**config.mk**
```make
export PLATFORM = asap7
export DESIGN_NAME = mult_div_unit
export DESIGN_NICKNAME = d
export VERILOG_FILES = /design/src/rtl/mdu_pkg.sv /design/src/rtl/mdu_sign_adj.sv /design/src/rtl/mult_div_unit.sv
export SDC_FILE = /design/constraint.sdc
export NUM_CORES = 1
export LEC_CHECK = 0
export BUFFER_PORTS_ARGS = -buffer_cell BUFx2_ASAP7_75t_R
export CORE_ASPECT_RATIO = 1.4
export CORE_UTILIZATION = 55
export CORNER = TC
export CTS_BUF_LIST = BUFx8_ASAP7_75t_R
export DETAILED_ROUTE_END_ITERATION = 12
export PLACE_DENSITY = 0.75
export SKIP_CTS_REPAIR_TIMING = 1
export SYNTH_ARGS = -nofsm -noshare
export SYNTH_HDL_FRONTEND = slang
export SYNTH_HIERARCHICAL = 1
export SYNTH_MINIMUM_KEEP_SIZE = 0
export SYNTH_SLANG_ARGS = --single-unit
```
**constraint.sdc**
```tcl
# times in ps, capacitances in fF
create_clock -name clk -period 1550 [get_ports clk]
set_input_delay 232.5 -clock clk [delete_from_list [all_inputs] [get_ports clk]]
set_output_delay 232.5 -clock clk [all_outputs]
set_load 2 [all_outputs]
```
**src/rtl/mdu_pkg.sv**
```systemverilog
// Shared encodings and constants for the iterative multiply/divide unit.
// The op codes mirror the decode stage; codes 3'b110 and 3'b111 are reserved.
package mdu_pkg;

    localparam logic [2:0] MULT  = 3'b000;
    localparam logic [2:0] MULTU = 3'b001;
    localparam logic [2:0] DIV   = 3'b010;
    localparam logic [2:0] DIVU  = 3'b011;
    localparam logic [2:0] MTHI  = 3'b100;
    localparam logic [2:0] MTLO  = 3'b101;

    localparam int         ITER_COUNT = 32;
    localparam logic [4:0] LAST_ITER  = 5'(ITER_COUNT - 1);

    typedef enum logic [1:0] {
        IDLE = 2'd0,
        CALC = 2'd1,
        FIN  = 2'd2
    } state_e;

    // Multiply and divide ops all have op[2] clear.
    function automatic logic is_muldiv(input logic [2:0] op_v);
        return (op_v[2] == 1'b0);
    endfunction

    // MULT and DIV treat their operands as two's complement.
    function automatic logic is_signed_op(input logic [2:0] op_v);
        return (op_v == MULT) || (op_v == DIV);
    endfunction

endpackage

```
**src/rtl/mdu_sign_adj.sv**
```systemverilog
// Conditional two's-complement negation: takes magnitudes of signed operands at
// capture time and applies the sign fixup to results in FIN.
module mdu_sign_adj #(
    parameter int WIDTH = 32
) (
    input  logic [WIDTH-1:0] value_i,
    input  logic             negate_i,
    output logic [WIDTH-1:0] result_o
);

    assign result_o = negate_i ? ((~value_i) + WIDTH'(1'b1)) : value_i;

endmodule

```
**src/rtl/mult_div_unit.sv**
```systemverilog
// Iterative 32-bit multiply/divide unit owning HI/LO: 33-cycle MULT/MULTU/DIV/DIVU,
// single-cycle MTHI/MTLO. Handshake: start is a level request that is acted on only
// on an edge where the unit is IDLE or finishing (FIN); while busy=1 the requester
// must hold it. done pulses for one cycle when hi/lo carry a new mul/div result.
module mult_div_unit
    import mdu_pkg::*;
(
    input  logic        clk,
    input  logic        rst_n,
    input  logic        start,
    input  logic [2:0]  op,
    input  logic [31:0] a,
    input  logic [31:0] b,
    input  logic        cancel,
    output logic        busy,
    output logic        done,
    output logic [31:0] hi,
    output logic [31:0] lo
);

    state_e      state_q, state_d;
    logic [4:0]  count_q, count_d;
    logic [63:0] work_q, work_d;
    logic [31:0] opnd_b_q, opnd_b_d;
    logic        is_div_q, is_div_d;
    logic        sign_a_q, sign_a_d;
    logic        sign_diff_q, sign_diff_d;
    logic        div_zero_q, div_zero_d;
    logic [31:0] hi_q, hi_d;
    logic [31:0] lo_q, lo_d;
    logic        busy_q, busy_d;
    logic        done_q, done_d;

    logic        can_accept;
    logic        take_op;
    logic        take_mt;
    logic        signed_op;
    logic [31:0] a_mag;
    logic [31:0] b_mag;

    logic [32:0] mul_sum;
    logic [63:0] mul_next;
    logic [32:0] div_shift;
    logic [33:0] div_diff;
    logic [63:0] div_next;

    logic [63:0] prod_fix;
    logic [31:0] quo_fix;
    logic [31:0] rem_fix;

    // FIN also accepts a request so a new op can start back-to-back with a result.
    assign can_accept = (state_q == IDLE) || (state_q == FIN);
    assign take_op    = start && !cancel && can_accept && is_muldiv(op);
    assign take_mt    = start && !cancel && can_accept && ((op == MTHI) || (op == MTLO));
    assign signed_op  = is_signed_op(op);

    mdu_sign_adj #(.WIDTH(32)) u_adj_a (
        .value_i  (a),
        .negate_i (signed_op && a[31]),
        .result_o (a_mag)
    );

    mdu_sign_adj #(.WIDTH(32)) u_adj_b (
        .value_i  (b),
        .negate_i (signed_op && b[31]),
        .result_o (b_mag)
    );

    // Shift-add step: work holds {partial product, remaining multiplier bits}.
    assign mul_sum  = {1'b0, work_q[63:32]} + (work_q[0] ? {1'b0, opnd_b_q} : 33'd0);
    assign mul_next = {mul_sum, work_q[31:1]};

    // Restoring step: work holds {remainder, dividend bits shifting into quotient}.
    assign div_shift = {work_q[63:32], work_q[31]};
    assign div_diff  = {1'b0, div_shift} - {2'b00, opnd_b_q};
    assign div_next  = div_diff[33] ? {div_shift[31:0], work_q[30:0], 1'b0}
                                    : {div_diff[31:0],  work_q[30:0], 1'b1};

    mdu_sign_adj #(.WIDTH(64)) u_adj_prod (
        .value_i  (work_q),
        .negate_i (sign_diff_q),
        .result_o (prod_fix)
    );

    mdu_sign_adj #(.WIDTH(32)) u_adj_quo (
        .value_i  (work_q[31:0]),
        .negate_i (sign_diff_q),
        .result_o (quo_fix)
    );

    mdu_sign_adj #(.WIDTH(32)) u_adj_rem (
        .value_i  (work_q[63:32]),
        .negate_i (sign_a_q),
        .result_o (rem_fix)
    );

    always_comb begin
        state_d     = state_q;
        count_d     = count_q;
        work_d      = work_q;
        opnd_b_d    = opnd_b_q;
        is_div_d    = is_div_q;
        sign_a_d    = sign_a_q;
        sign_diff_d = sign_diff_q;
        div_zero_d  = div_zero_q;
        hi_d        = hi_q;
        lo_d        = lo_q;
        done_d      = 1'b0;

        case (state_q)
            CALC: begin
                if (cancel) begin
                    state_d = IDLE;
                    count_d = 5'd0;
                end else begin
                    work_d  = is_div_q ? div_next : mul_next;
                    count_d = count_q + 5'd1;
                    if (count_q == LAST_ITER) begin
                        state_d = FIN;
                    end
                end
            end
            FIN: begin
                state_d = IDLE;
                count_d = 5'd0;
                if (!cancel) begin
                    done_d = 1'b1;
                    if (is_div_q) begin
                        // A zero divisor leaves the dividend in the remainder already.
                        hi_d = rem_fix;
                        lo_d = div_zero_q ? 32'hFFFF_FFFF : quo_fix;
                    end else begin
                        hi_d = prod_fix[63:32];
                        lo_d = prod_fix[31:0];
                    end
                end
            end
            default: begin
                state_d = IDLE;
            end
        endcase

        if (take_op) begin
            state_d     = CALC;
            count_d     = 5'd0;
            work_d      = {32'd0, a_mag};
            opnd_b_d    = b_mag;
            is_div_d    = op[1];
            sign_a_d    = signed_op && a[31];
            sign_diff_d = signed_op && (a[31] ^ b[31]);
            div_zero_d  = (b == 32'd0);
        end

        // A move issued on the finishing edge is younger, so it wins over the result.
        if (take_mt) begin
            if (op == MTHI) begin
                hi_d = a;
            end else begin
                lo_d = a;
            end
        end

        busy_d = (state_d != IDLE);
    end

    always_ff @(posedge clk or negedge rst_n) begin
        if (!rst_n) begin
            state_q     <= IDLE;
            count_q     <= 5'd0;
            work_q      <= 64'd0;
            opnd_b_q    <= 32'd0;
            is_div_q    <= 1'b0;
            sign_a_q    <= 1'b0;
            sign_diff_q <= 1'b0;
            div_zero_q  <= 1'b0;
            hi_q        <= 32'd0;
            lo_q        <= 32'd0;
            busy_q      <= 1'b0;
            done_q      <= 1'b0;
        end else begin
            state_q     <= state_d;
            count_q     <= count_d;
            work_q      <= work_d;
            opnd_b_q    <= opnd_b_d;
            is_div_q    <= is_div_d;
            sign_a_q    <= sign_a_d;
            sign_diff_q <= sign_diff_d;
            div_zero_q  <= div_zero_d;
            hi_q        <= hi_d;
            lo_q        <= lo_d;
            busy_q      <= busy_d;
            done_q      <= done_d;
        end
    end

    assign busy = busy_q;
    assign done = done_q;
    assign hi   = hi_q;
    assign lo   = lo_q;

endmodule

```
# Word level (Yosys, flattened, before mapping)
# Index checks and enable logic that the tools add are counted.
# op_classes
bitwise	7
reduce_logical	18
n_eq_ne	7
addsub	8
n_mux	31
# ops
operator	count
two-way mux 32 bit	16
two-way mux 64 bit	6
adder 32 x 1 -> 32 bit (second input constant)	4
inverter 32 bit	4
adder 64 x 1 -> 64 bit (second input constant)	1
inverter 64 bit	1
subtractor 33 x 32 -> 34 bit	1
adder 32 x 32 -> 33 bit	1
logical NOT 32 bit	1
two-way mux 5 bit	2
case mux 5 bit (2 select lines)	1
two-way mux 2 bit	4
logical AND 1 bit	7
== test 3 bit (second input constant)	2
adder 5 x 1 -> 5 bit (second input constant)	1
== test 5 bit (second input constant)	1
nonzero test 2 bit	2
== test 3 x 2 -> 1 bit (second input constant)	1
logical NOT 3 bit	1
logical OR 1 bit	3
nonzero test 3 bit	1
== test 2 x 1 -> 1 bit (second input constant)	1
== test 2 bit (second input constant)	1
logical NOT 2 bit	1
6 further kinds	7
# totals
inputBits	71
reg_bits	173
out_inout_bits	66

# Longest topological paths before layout
# Gate-level depths: netlist of the first run.
# depth
ltp_word	9
mapped_depth	16

# Cells and area by module
# The synthesis of the first run kept the hierarchy.
# modules_own_cells
mod	area_each_um2	cells_each	instances
mult_div_unit	232.930	1873	1
mdu_sign_adj at u_adj_a ...	13.151	108	4
mdu_sign_adj at u_adj_prod	27.994	242	1

# Worst setup path after synthesis of the first run
# No wires, ideal clock.
# synth_path
kind	register -> register
start	register work_q[0]
end	register work_q[59]
stages_incl_launch_ff	17
path_slack_ps	995.1
synth_period_minus_slack_ps	554.9
arrival_ps	533.7
setup_ps	21.2
required_time_ps	1528.8
cell_sequence	DFFASRHQNx1 > BUFx2 > BUFx2 > BUFx3 > BUFx3 > BUFx2 > OR2x2 > FAx1 > OA21x2 > AO32x1 > OAI21x1 > AOI21x1 > AO21x1 > OR4x1 > AND3x1 > XOR2x2 > AO222x2
# synth_via
elab_chain_len	6
# synth_rtl
item	line	source
start: declaration	mult_div_unit.sv:23	logic [63:0] work_q, work_d;
start signal: assignment	mult_div_unit.sv:183	work_q <= work_d;
two-way mux 32 bit	mult_div_unit.sv:70	assign mul_sum = {1'b0, work_q[63:32]} + (work_q[0] ? {1'b0, opnd_b_q} : 33'd0);
adder 32 x 32 -> 33 bit	mult_div_unit.sv:70	
two-way mux 64 bit	mult_div_unit.sv:116	work_d = is_div_q ? div_next : mul_next;
two-way mux 64 bit	mult_div_unit.sv:112	if (cancel) begin
two-way mux 64 bit	mult_div_unit.sv:110	case (state_q)
two-way mux 64 bit	mult_div_unit.sv:143	if (take_op) begin
# Every way passes these cells. The select of a mux whose other input is x is not followed.
# A chain may end at the register's enable or synchronous reset.

# Worst setup path after layout of the first run
# layout_path
start	register work_q[0]
end	register work_q[56]
# The elaborated chain is that of the path after synthesis.

==> results of run 1 <==
[power groups by stage]
stage | Sequential, mW | Clock, mW | Combinational, mW
after global routing | 0.233 | 0.102 | 0.800
after CTS | 0.230 | 0.0972 | 0.765
after floorplan | 0.187 | 0 | 0.726
after global placement | 0.232 | 0 | 0.757
after detailed placement | 0.233 | 0 | 0.764
final | 0.231 | 0.0974 | 0.777
[logic make-up after synthesis]
group                    Yosys count
adder cells (fa/ha/maj)           29
buffers and inverters            482
other                              1
flip-flops                       173
XOR/XNOR                         318
AO/OA/AOI/OAI                    781
AND/OR/NAND/NOR                  763
[registers in the layout, summed over array words and instances, names as in the netlist, 2 cells and up]
name,cells
count_q,5
hi,32
lo,32
opnd_b_q,32
state_q,2
work_q,64
[worst paths after layout]
check                      cells after the start          to        from
setup / recovery                              11  work_q[56]   work_q[0]
hold / removal                                 1  count_q[2]  count_q[2]
setup reg to reg                              11  work_q[56]   work_q[0]
hold reg to reg                                1  count_q[2]  count_q[2]
max in group asynchronous                      3  work_q[52]       rst_n
min in group asynchronous                      1      lo[13]       rst_n
[per-stage QoR]
| stage | area, sq um | util [%] |
|---|---|---|
| floorplan | 321 | - |
| global placement | 324 | 57.3 |
| detailed placement | 324 | 57.3 |
| CTS | 328 | 58.1 |
| global route | 328 | 58.1 |
| finish | 328 | 58.1 |
[layout by cell type, fill, tap and decap left out, types with 27 or more instances in the layout]
cell type      n
AO32x1        32
OR3x1        111
NAND2x1      168
AO221x1       82
XOR2x2       127
XNOR2x2      164
OR4x1        120
MAJx2         27
NOR2x1        52
OA21x2       195
OR5x1         41
OA31x2        34
OR2x2         77
DFFASRHQNx1  173
OAI21x1       45
AOI211x1      38
TIEHIx1      173
AO21x1       167
AND3x1        59
OA211x2      133
INVx1        280
AND2x2       101
BUFx2        135
[area by class of cell]
type	count	area [sq um]	share of cell area, %
multi-input cells	1891	220	66.9
flip-flops and latches	173	65.6	20.0
inverters	302	13.8	4.20
repair buffers	154	11.5	3.51
tie cells	173	7.57	2.30
well taps	208	6.07	1.85
clock buffers	18	3.15	0.959
clock inverters	13	1.14	0.346
[routing by layer]
layer	wire length, microns	vias up	track usage [%]
M3	4690	2143	34.5
M1	-	9173	-
M6	1	2	0
M5	477	4	5.82
M2	2540	14200	29.8
M7	18	-	0.271
M4	906	271	2.42
[worst reg2reg max path, stage by stage, from the launching register on]
cell and delay (ps):
DFFASRHQNx1 142, BUFx3 91, OR3x1 82, AND4x1 56, NAND2x1 15, AO21x1 25
OA221x2 27, OA31x2 37, OA21x2 31, XNOR2x2 28, OA211x2 35, OAI22x1 16
==> impl_metrics.ini, run 1 <==
[yosys]
synth-xor-area-share_pct = 16.4
synth_adder_area_share_pct = 1.26
netlist_area_sq_um = 314
synth_common_cells = 283 x INVx1, 195 x OA21x2, 173 x DFFASRHQNx1
synth_comb_area_leader = compound AO/OA/AOI/OAI gates
synth_seq_area_share_pct = 20.9
synth.most_common_cell = INVx1
postSynth.asyncResetShare_pct = 100
synthFlopType = DFFASRHQNx1
synthSimpleGateAreaFrac_pct = 22.5
ys_ff_latch = 173
yosys.cell_types.count = 53
yosys.area.top_type_share_pct = 20.9
syn_area_per_cell_sq_um = 0.123
yosys.area.top_type = DFFASRHQNx1
synth_compound_area_share_pct = 29.9
yosys_warnings = 37
synth_area_leaders = DFFASRHQNx1 21%, XNOR2x2 8.4%, XOR2x2 6.5%
syn_inst = 2547

[clock_tree]
clockRootBuffer = BUFx8
clk_latency_ps = 69
cts_buffers = 17
cts_tree = built
cts_buffer_depth = 2
htree_num_levels = 4
path_clk_slew_ps = 21
clock_sinks = 173

[worst_setup_path]
arrival_ps = 654
cp_max_fo = 49
critical_path_class = flop to flop
critPathSlowestCell = DFFASRHQNx1
crit_buf_inv = 1
worstPathCellList = BUFx3, OR3x1, AND4x1, NAND2x1, AO21x1, OA221x2, OA31x2, OA21x2, XNOR2x2, OA211x2, OAI22x1
crit_path_end_kind = flop
crit_path_start_kind = flop
path_delay_family = compound AO/OA/AOI/OAI gates
rrSetupSlack_ps = 941
critPathMaxStageDelay_ps = 142
worstPathRequired_ps = 1595

[sta]
rsz0062_at_grt = false
skew_ps = 5.61
setup_viol = 0
fmax_mhz = 1640
slew_headroom_pct = 22.0
worst_pin_slew_ps = 250
timing.final.crit_share_pct = 39.3
min_period_ps = 609
slew_violations = 0
finalHoldViolCount = 0
fin_ws_ps = 941
setup-tns-final_ps = 0
holdWs_ps = 60.0

[placement]
dp.cells = 2901
place.gp.congestion = 0.607
post-place-ws_ps = 923
hpwlAfterDp_mm = 6.50
port_buffers = 136

[die]
core.rowCount = 104
core-area_sq_um = 566
dieWidth_microns = 22.2
start_util_pct = 55.4
die_area_sq_um = 671
ios = 137
dieHeight_microns = 30.2

[finish]
drive_gt1_share_pct = 40.2
layout.nets = 2785
final_cells = 2932
diodes = 0
area_growth_pct = 4.77
fillers = 3053

[routing]
first_iter_violations = 666
routed_via_density = 8.81
routed_wl_mm = 8.64
vias = 25800
drc_errors = 0
avgRoutedWirePerCell_microns = 2.95
dr.pass1.iters = 4
ant_nets = 0

[pwr]
p_leak_nw = 250
power.density_nw_per_um2 = 3360
p_switching_mw = 0.507
switching_share_pct = 45.8
pwr-share-seq_pct = 20.9
intPower_mw = 0.598
combPwrFrac_pct = 70.3
clock_power_share_pct = 8.8
peakVddDrop_mv = 0.989
total_power_mw = 1.10

[grt]
grt_pass1_wl_mm = 12.7
grt_max_degree = 73
gr-usage-all-layers_pct = 15.1
grt_pass1_vias = 22700
grt_overflow_total = 0

[run]
cap_violations = 0

[worst_hold_path]
hp-class = flop to flop

[status]
status = complete, no violations
Note: power is estimated with default switching activity, not from simulation.
==> run 2, diff against run 1 <==
- ABC_AREA: not set -> 1
- PLACE_DENSITY: 0.75 -> 0.77
- clock period: 1550 -> 560 ps (I/O delays scaled with it)
==> run 2 against run 1 <==
The flow now finishes with violations (max-slew violations). Wire length increased by 18%. Synthesized area grew 23%. Clock-buffer cell count did not move. Largest cell class unchanged. Highest routed layer unchanged. Global-route usage is 0.092 points higher. Combinational power increased to 4.1 times the previous value. Via count up 15%. Register-to-register slack lost 860 ps. Utilization is essentially flat. Final area rose by 22%. Synthesized cell count increased by 34%. Non-clock buffer count up 20.
==> impl_metrics.ini, run 2 <==
[clock_tree]
cts_buffers = 17
path_clk_slew_ps = 20
cts_buffer_depth = 2
cts_tree = built
htree_num_levels = 4
clk_latency_ps = 73
clockRootBuffer = BUFx8
clock_sinks = 173

[finish]
fin_util_pct = 58.1
register_area_sq_um = 65.6
area_growth_pct = 4.60
multiInputGateArea_sq_um = 283
fillers = 3998
layout_commonest_cell = NOR2x1
largest_reg_flops = 64
final_cell_mix = 536 x NOR2x1, 489 x NAND2x1, 408 x INVx1
layout.nets = 3697
drive_gt1_share_pct = 20.4
top_register = work_q
diodes = 0

[worst_setup_path]
cp_max_fo = 45
arrival_ps = 532
critPathMaxStageDelay_ps = 69
critical_path_class = flop to flop
crit_path_end_kind = flop
worstPathRequired_ps = 612
reg2regPathDepth = 14
crit_path_start_kind = flop
worstPathCellList = BUFx10, NOR2x1, XOR2x2, INVx1, NOR2x1, NAND2x1, INVx1, NAND2x1, OAI21x1, AOI21x1, OAI21x1, NOR2x1, OAI21x1, NAND2x1
critPathSlowestCell = DFFASRHQNx1

[pwr]
power.density_nw_per_um2 = 10100
peakVddDrop_mv = 4.03
p_leak_nw = 290

[routing]
first_iter_violations = 558
ant_nets = 0
dr.pass1.iters = 4
vias = 29800
routed_via_density = 7.70
routed_wl_mm = 10.2
avgRoutedWirePerCell_microns = 2.65
drc_errors = 0

[sta]
timing.final.crit_share_pct = 85.8
setup_viol = 0
setup-tns-final_ps = 0
holdWs_ps = 22.2
min_period_ps = 480
slew_headroom_pct = -10.3
rsz0062_at_grt = false
worst_pin_slew_ps = 353
fmax_mhz = 2080
skew_ps = 5.87
slew_violations = 61
finalHoldViolCount = 0

[die]
core.rowCount = 115
dieHeight_microns = 33.3
start_util_pct = 55.5
core-area_sq_um = 692
dieWidth_microns = 24.3
ios = 137
die_area_sq_um = 810

[worst_hold_path]
hp-class = input pin to asynchronous set/reset pin

[yosys]
synthFlopType = DFFASRHQNx1
synth_common_cells = 536 x NOR2x1, 489 x NAND2x1, 413 x INVx1
yosys_warnings = 37
syn_inst = 3406
yosys.area.top_type = DFFASRHQNx1
synth_seq_area_share_pct = 17.1
yosys.area.top_type_share_pct = 17.1
synth.most_common_cell = NOR2x1
yosys.cell_types.count = 47
synth_area_leaders = DFFASRHQNx1 17%, NOR2x1 12%, NAND2x1 11%
netlist_area_sq_um = 385
syn_area_per_cell_sq_um = 0.113
postSynth.asyncResetShare_pct = 100
ys_ff_latch = 173

[placement]
hpwlAfterDp_mm = 8.45
port_buffers = 136
place.gp.congestion = 0.622

[grt]
grt_max_degree = 156
grt_pass1_wl_mm = 15.0
gr-usage-all-layers_pct = 15.2
grt_pass1_vias = 27000
grt_overflow_total = 0

[run]
cap_violations = 0

[status]
failed_checks = max-slew violations
status = finished with violations
[run 2: worst paths after layout]
path                                 from      endpoint  slack, ps
worst min register to register      lo[4]         lo[4]         58
min in group clk                     a[8]         hi[8]         46
worst max-delay path            work_q[0]    work_q[62]         80
worst min-delay path                rst_n  opnd_b_q[28]         22
max in group asynchronous           rst_n    work_q[34]        401
worst max register to register  work_q[0]    work_q[62]         80
[run 2: through the flow]
stage,instance area [sq um],cells,total power [mW],setup slack [ps]
6_report,402,3865,4.06,79.7
3_3_place_gp,398,3835,3.74,108
4_1_cts,402,3865,4.03,103
5_1_grt,402,3865,4.20,84.3
3_5_place_dp,398,3835,3.76,105
2_1_floorplan,392,3578,3.44,151
[run 2: cell families after synthesis]
family / after synthesis / share of synthesized area [%]
simple gates: 1466 / 36.5
compound gates: 932 / 27.2
buf+inv: 599 / 9.27
xor+xnor: 230 / 9.70
flops: 173 / 17.1
fa+ha+maj: 5 / 0.209
other cells: 1 / 0.0114
[run 2: worst max-delay path: cells and delay by family (launching register included)]
family                    cells  cell delay (ps)
AOI/OAI and AO/OA             4               59
DFF                           1               69
xor gates and xnor gates      1               48
buffers and inverters         3               71
and+or+nand+nor               6              156
[run 2: report_power, final]
group	leakage, nW	total (mW)	switching, mW	internal (mW)
logic	257	3.22	2.00	1.22
registers	28.2	0.567	0.127	0.440
clock network	5.65	0.274	0.154	0.120
[run 2: cell type report]
type                    count  share of cell area [%]
clock buffers              18                   0.783
clock inverters            12                   0.279
inverters                 452                    5.15
multi-input cells        2633                    70.4
flip-flops and latches    173                    16.3
well taps                 230                    1.67
tie cells                 173                    1.88
repair buffers            174                    3.51
[run 2: metal layers]
layer  vias to the layer above  track usage, %  wire length (microns)
M4                         210            2.30                    874
M7                           -           0.246                     19
M3                        1892            36.9                   5870
M1                       11200               -                      -
M2                       16400            29.0                   3090
M6                           4               0                      0
M5                           4            4.31                    381
==> run 3, diff against run 2 <==
- PLACE_DENSITY: 0.77 -> 0.78
- SYNTH_HIERARCHICAL: 1 -> not set
- SYNTH_MINIMUM_KEEP_SIZE: 0 -> not set
==> run 3 against run 2 <==
The flow now finishes without violations. Hold slack worse by 1.2 ps. Wire length is 10% lower. Clock skew increased by 0.35 ps. Synthesized area is 19% lower. Synthesized cell count shrank 19%. Clock power is essentially flat. Register-to-register slack got worse by 21 ps. Non-clock buffer count is 10 higher. Combinational power decreased by 34%. Utilization rose by 1.5 points. Final area down 17%.
==> impl_metrics.ini, run 3 <==
[routing]
wl_m2_mm = 2.45
vias = 25800
ant_nets = 0
wl_m3_mm = 4.78
wl_m4_mm = 1.04
routed_wl_mm = 9.20
dr.pass1.iters = 4
avgRoutedWirePerCell_microns = 2.87
first_iter_violations = 445
drc_errors = 0
routed_via_density = 8.05

[worst_setup_path]
arrival_ps = 547
crit_path_end_kind = flop
cp_max_fo = 7
worstPathRequired_ps = 606
critical_path_class = flop to flop
crit_path_start_kind = flop
rrSetupSlack_ps = 59

[finish]
area_growth_pct = 6.79
largest_reg_flops = 64
top_register = work_q
layout_commonest_cell = INVx1
diodes = 0
final_cell_mix = 394 x INVx1, 315 x OAI21x1, 276 x AO21x1
final_cells = 3205
drive_gt1_share_pct = 21.7
layout.nets = 3060

[sta]
worst_pin_slew_ps = 215
slew_headroom_pct = 32.7
min_period_ps = 501
holdWs_ps = 21.0
setup_viol = 0
finalHoldViolCount = 0
skew_ps = 6.23
timing.final.crit_share_pct = 89.5
fmax_mhz = 2000
slew_violations = 0
fin_ws_ps = 58.9
setup-tns-final_ps = 0
rsz0062_at_grt = false

[placement]
post-place-ws_ps = 78.6
dp.cells = 3174
hpwlAfterDp_mm = 7.59
port_buffers = 136
place.gp.congestion = 0.672

[status]
status = complete, no violations

[yosys]
synth_area_leaders = DFFASRHQNx1 21%, OAI21x1 12%, AO21x1 7.8%
postSynth.asyncResetShare_pct = 100
syn_inst = 2749
yosys.cell_types.count = 51
synth.most_common_cell = INVx1
syn_area_per_cell_sq_um = 0.113
yosys_warnings = 1
synth_common_cells = 394 x INVx1, 315 x OAI21x1, 276 x AO21x1
yosys.area.top_type = DFFASRHQNx1
ys_ff_latch = 173
synthFlopType = DFFASRHQNx1
synth_seq_area_share_pct = 21.1
netlist_area_sq_um = 311
yosys.area.top_type_share_pct = 21.1

[pwr]
power.density_nw_per_um2 = 9020
peakVddDrop_mv = 3.36
total_power_mw = 3.00
p_leak_nw = 248

[grt]
grt_max_degree = 92
grt_pass1_wl_mm = 13.5
grt_overflow_total = 0
grt_pass1_vias = 23600
gr-usage-all-layers_pct = 16.5

[run]
cap_violations = 0

[worst_hold_path]
hp-class = input pin to asynchronous set/reset pin

[clock_tree]
cts_buffer_depth = 2
cts_buffers = 17
htree_num_levels = 4
clk_latency_ps = 71
clockRootBuffer = BUFx8
path_clk_slew_ps = 20
cts_tree = built
clock_sinks = 173

[die]
core-area_sq_um = 557
dieWidth_microns = 22.1
core.rowCount = 103
ios = 137
start_util_pct = 55.8
die_area_sq_um = 666
dieHeight_microns = 30.1
==> run 3: cell types whose count changed after synthesis, moves of 37 or more <==
cell / before / now
AO21x1: 229 / 276
AO221x1: 74 / 7
XOR2x2: 148 / 89
NAND2x1: 489 / 264
NOR2x1: 536 / 246
XNOR2x2: 54 / 17
OR3x1: 7 / 55
NOR3x1: 45 / 8
==> run 3: per-layer routing <==
| layer | part of all wire (%) | global-route usage (%) |
|---|---|---|
| M2 | 27 | 30.5 |
| M3 | 52 | 36.3 |
| M4 | 11 | 3.25 |
| M5 | 9.6 | 9.91 |
| M6 | 0.15 | 0.245 |
| M7 | 0.17 | 0.236 |
==> run 3: worst paths after layout <==
kind | start | end | cells past startpoint
min reg2reg | div_zero_q | div_zero_q | 1
max | work_q[32] | work_q[53] | 12
min in group clk | a[20] | lo[20] | 2
min | rst_n | hi[7] | 1
max reg2reg | work_q[32] | work_q[53] | 12
max in group asynchronous | rst_n | work_q[17] | 2
==> run 3: cells by family after synthesis <==
| logic type | after synthesis | synth area share, % |
|---|---|---|
| and+or+nand+nor | 977 | 30.4 |
| AOI/OAI and AO/OA | 935 | 32.9 |
| buffers and inverters | 551 | 9.82 |
| DFF | 173 | 21.1 |
| xor gates and xnor gates | 108 | 5.58 |
| adders and majority gates | 4 | 0.216 |
| other | 1 | 0.0141 |
==> run 3: where the power goes <==
group	internal (mW)	switching, mW
clock	0.117	0.157
sequential	0.440	0.168
combinational	0.806	1.31
==> run 3: layout make-up <==
type                    count  area (sq um)
inverters                 414          18.5
clock buffers              17          2.97
clock inverters            14          2.00
repair buffers            184          14.7
tie cells                 173          7.57
multi-input cells        2024           215
flip-flops and latches    173          65.6
fillers                  2977           225
well taps                 206          6.01
==> run 3: critical path: stages, from the launching register on <==
cell,delay (ps)
DFFASRHQNx1,93
INVx1,53
NAND2x1,53
FAx1,42
NAND3x1,34
AOI21x1,32
AOI21x1,40
OAI21x1,32
AOI21x1,27
OAI21x1,18
NOR2x2,17
NOR2x1,15
OAI21x1,13
==> run 3: stage by stage <==
stage | util [%] | area (sq um)
after floorplan | - | 319
after CTS | 59.6 | 332
final | 59.6 | 332
after detailed placement | 58.7 | 327
after global placement | 58.7 | 327
after global routing | 59.6 | 332
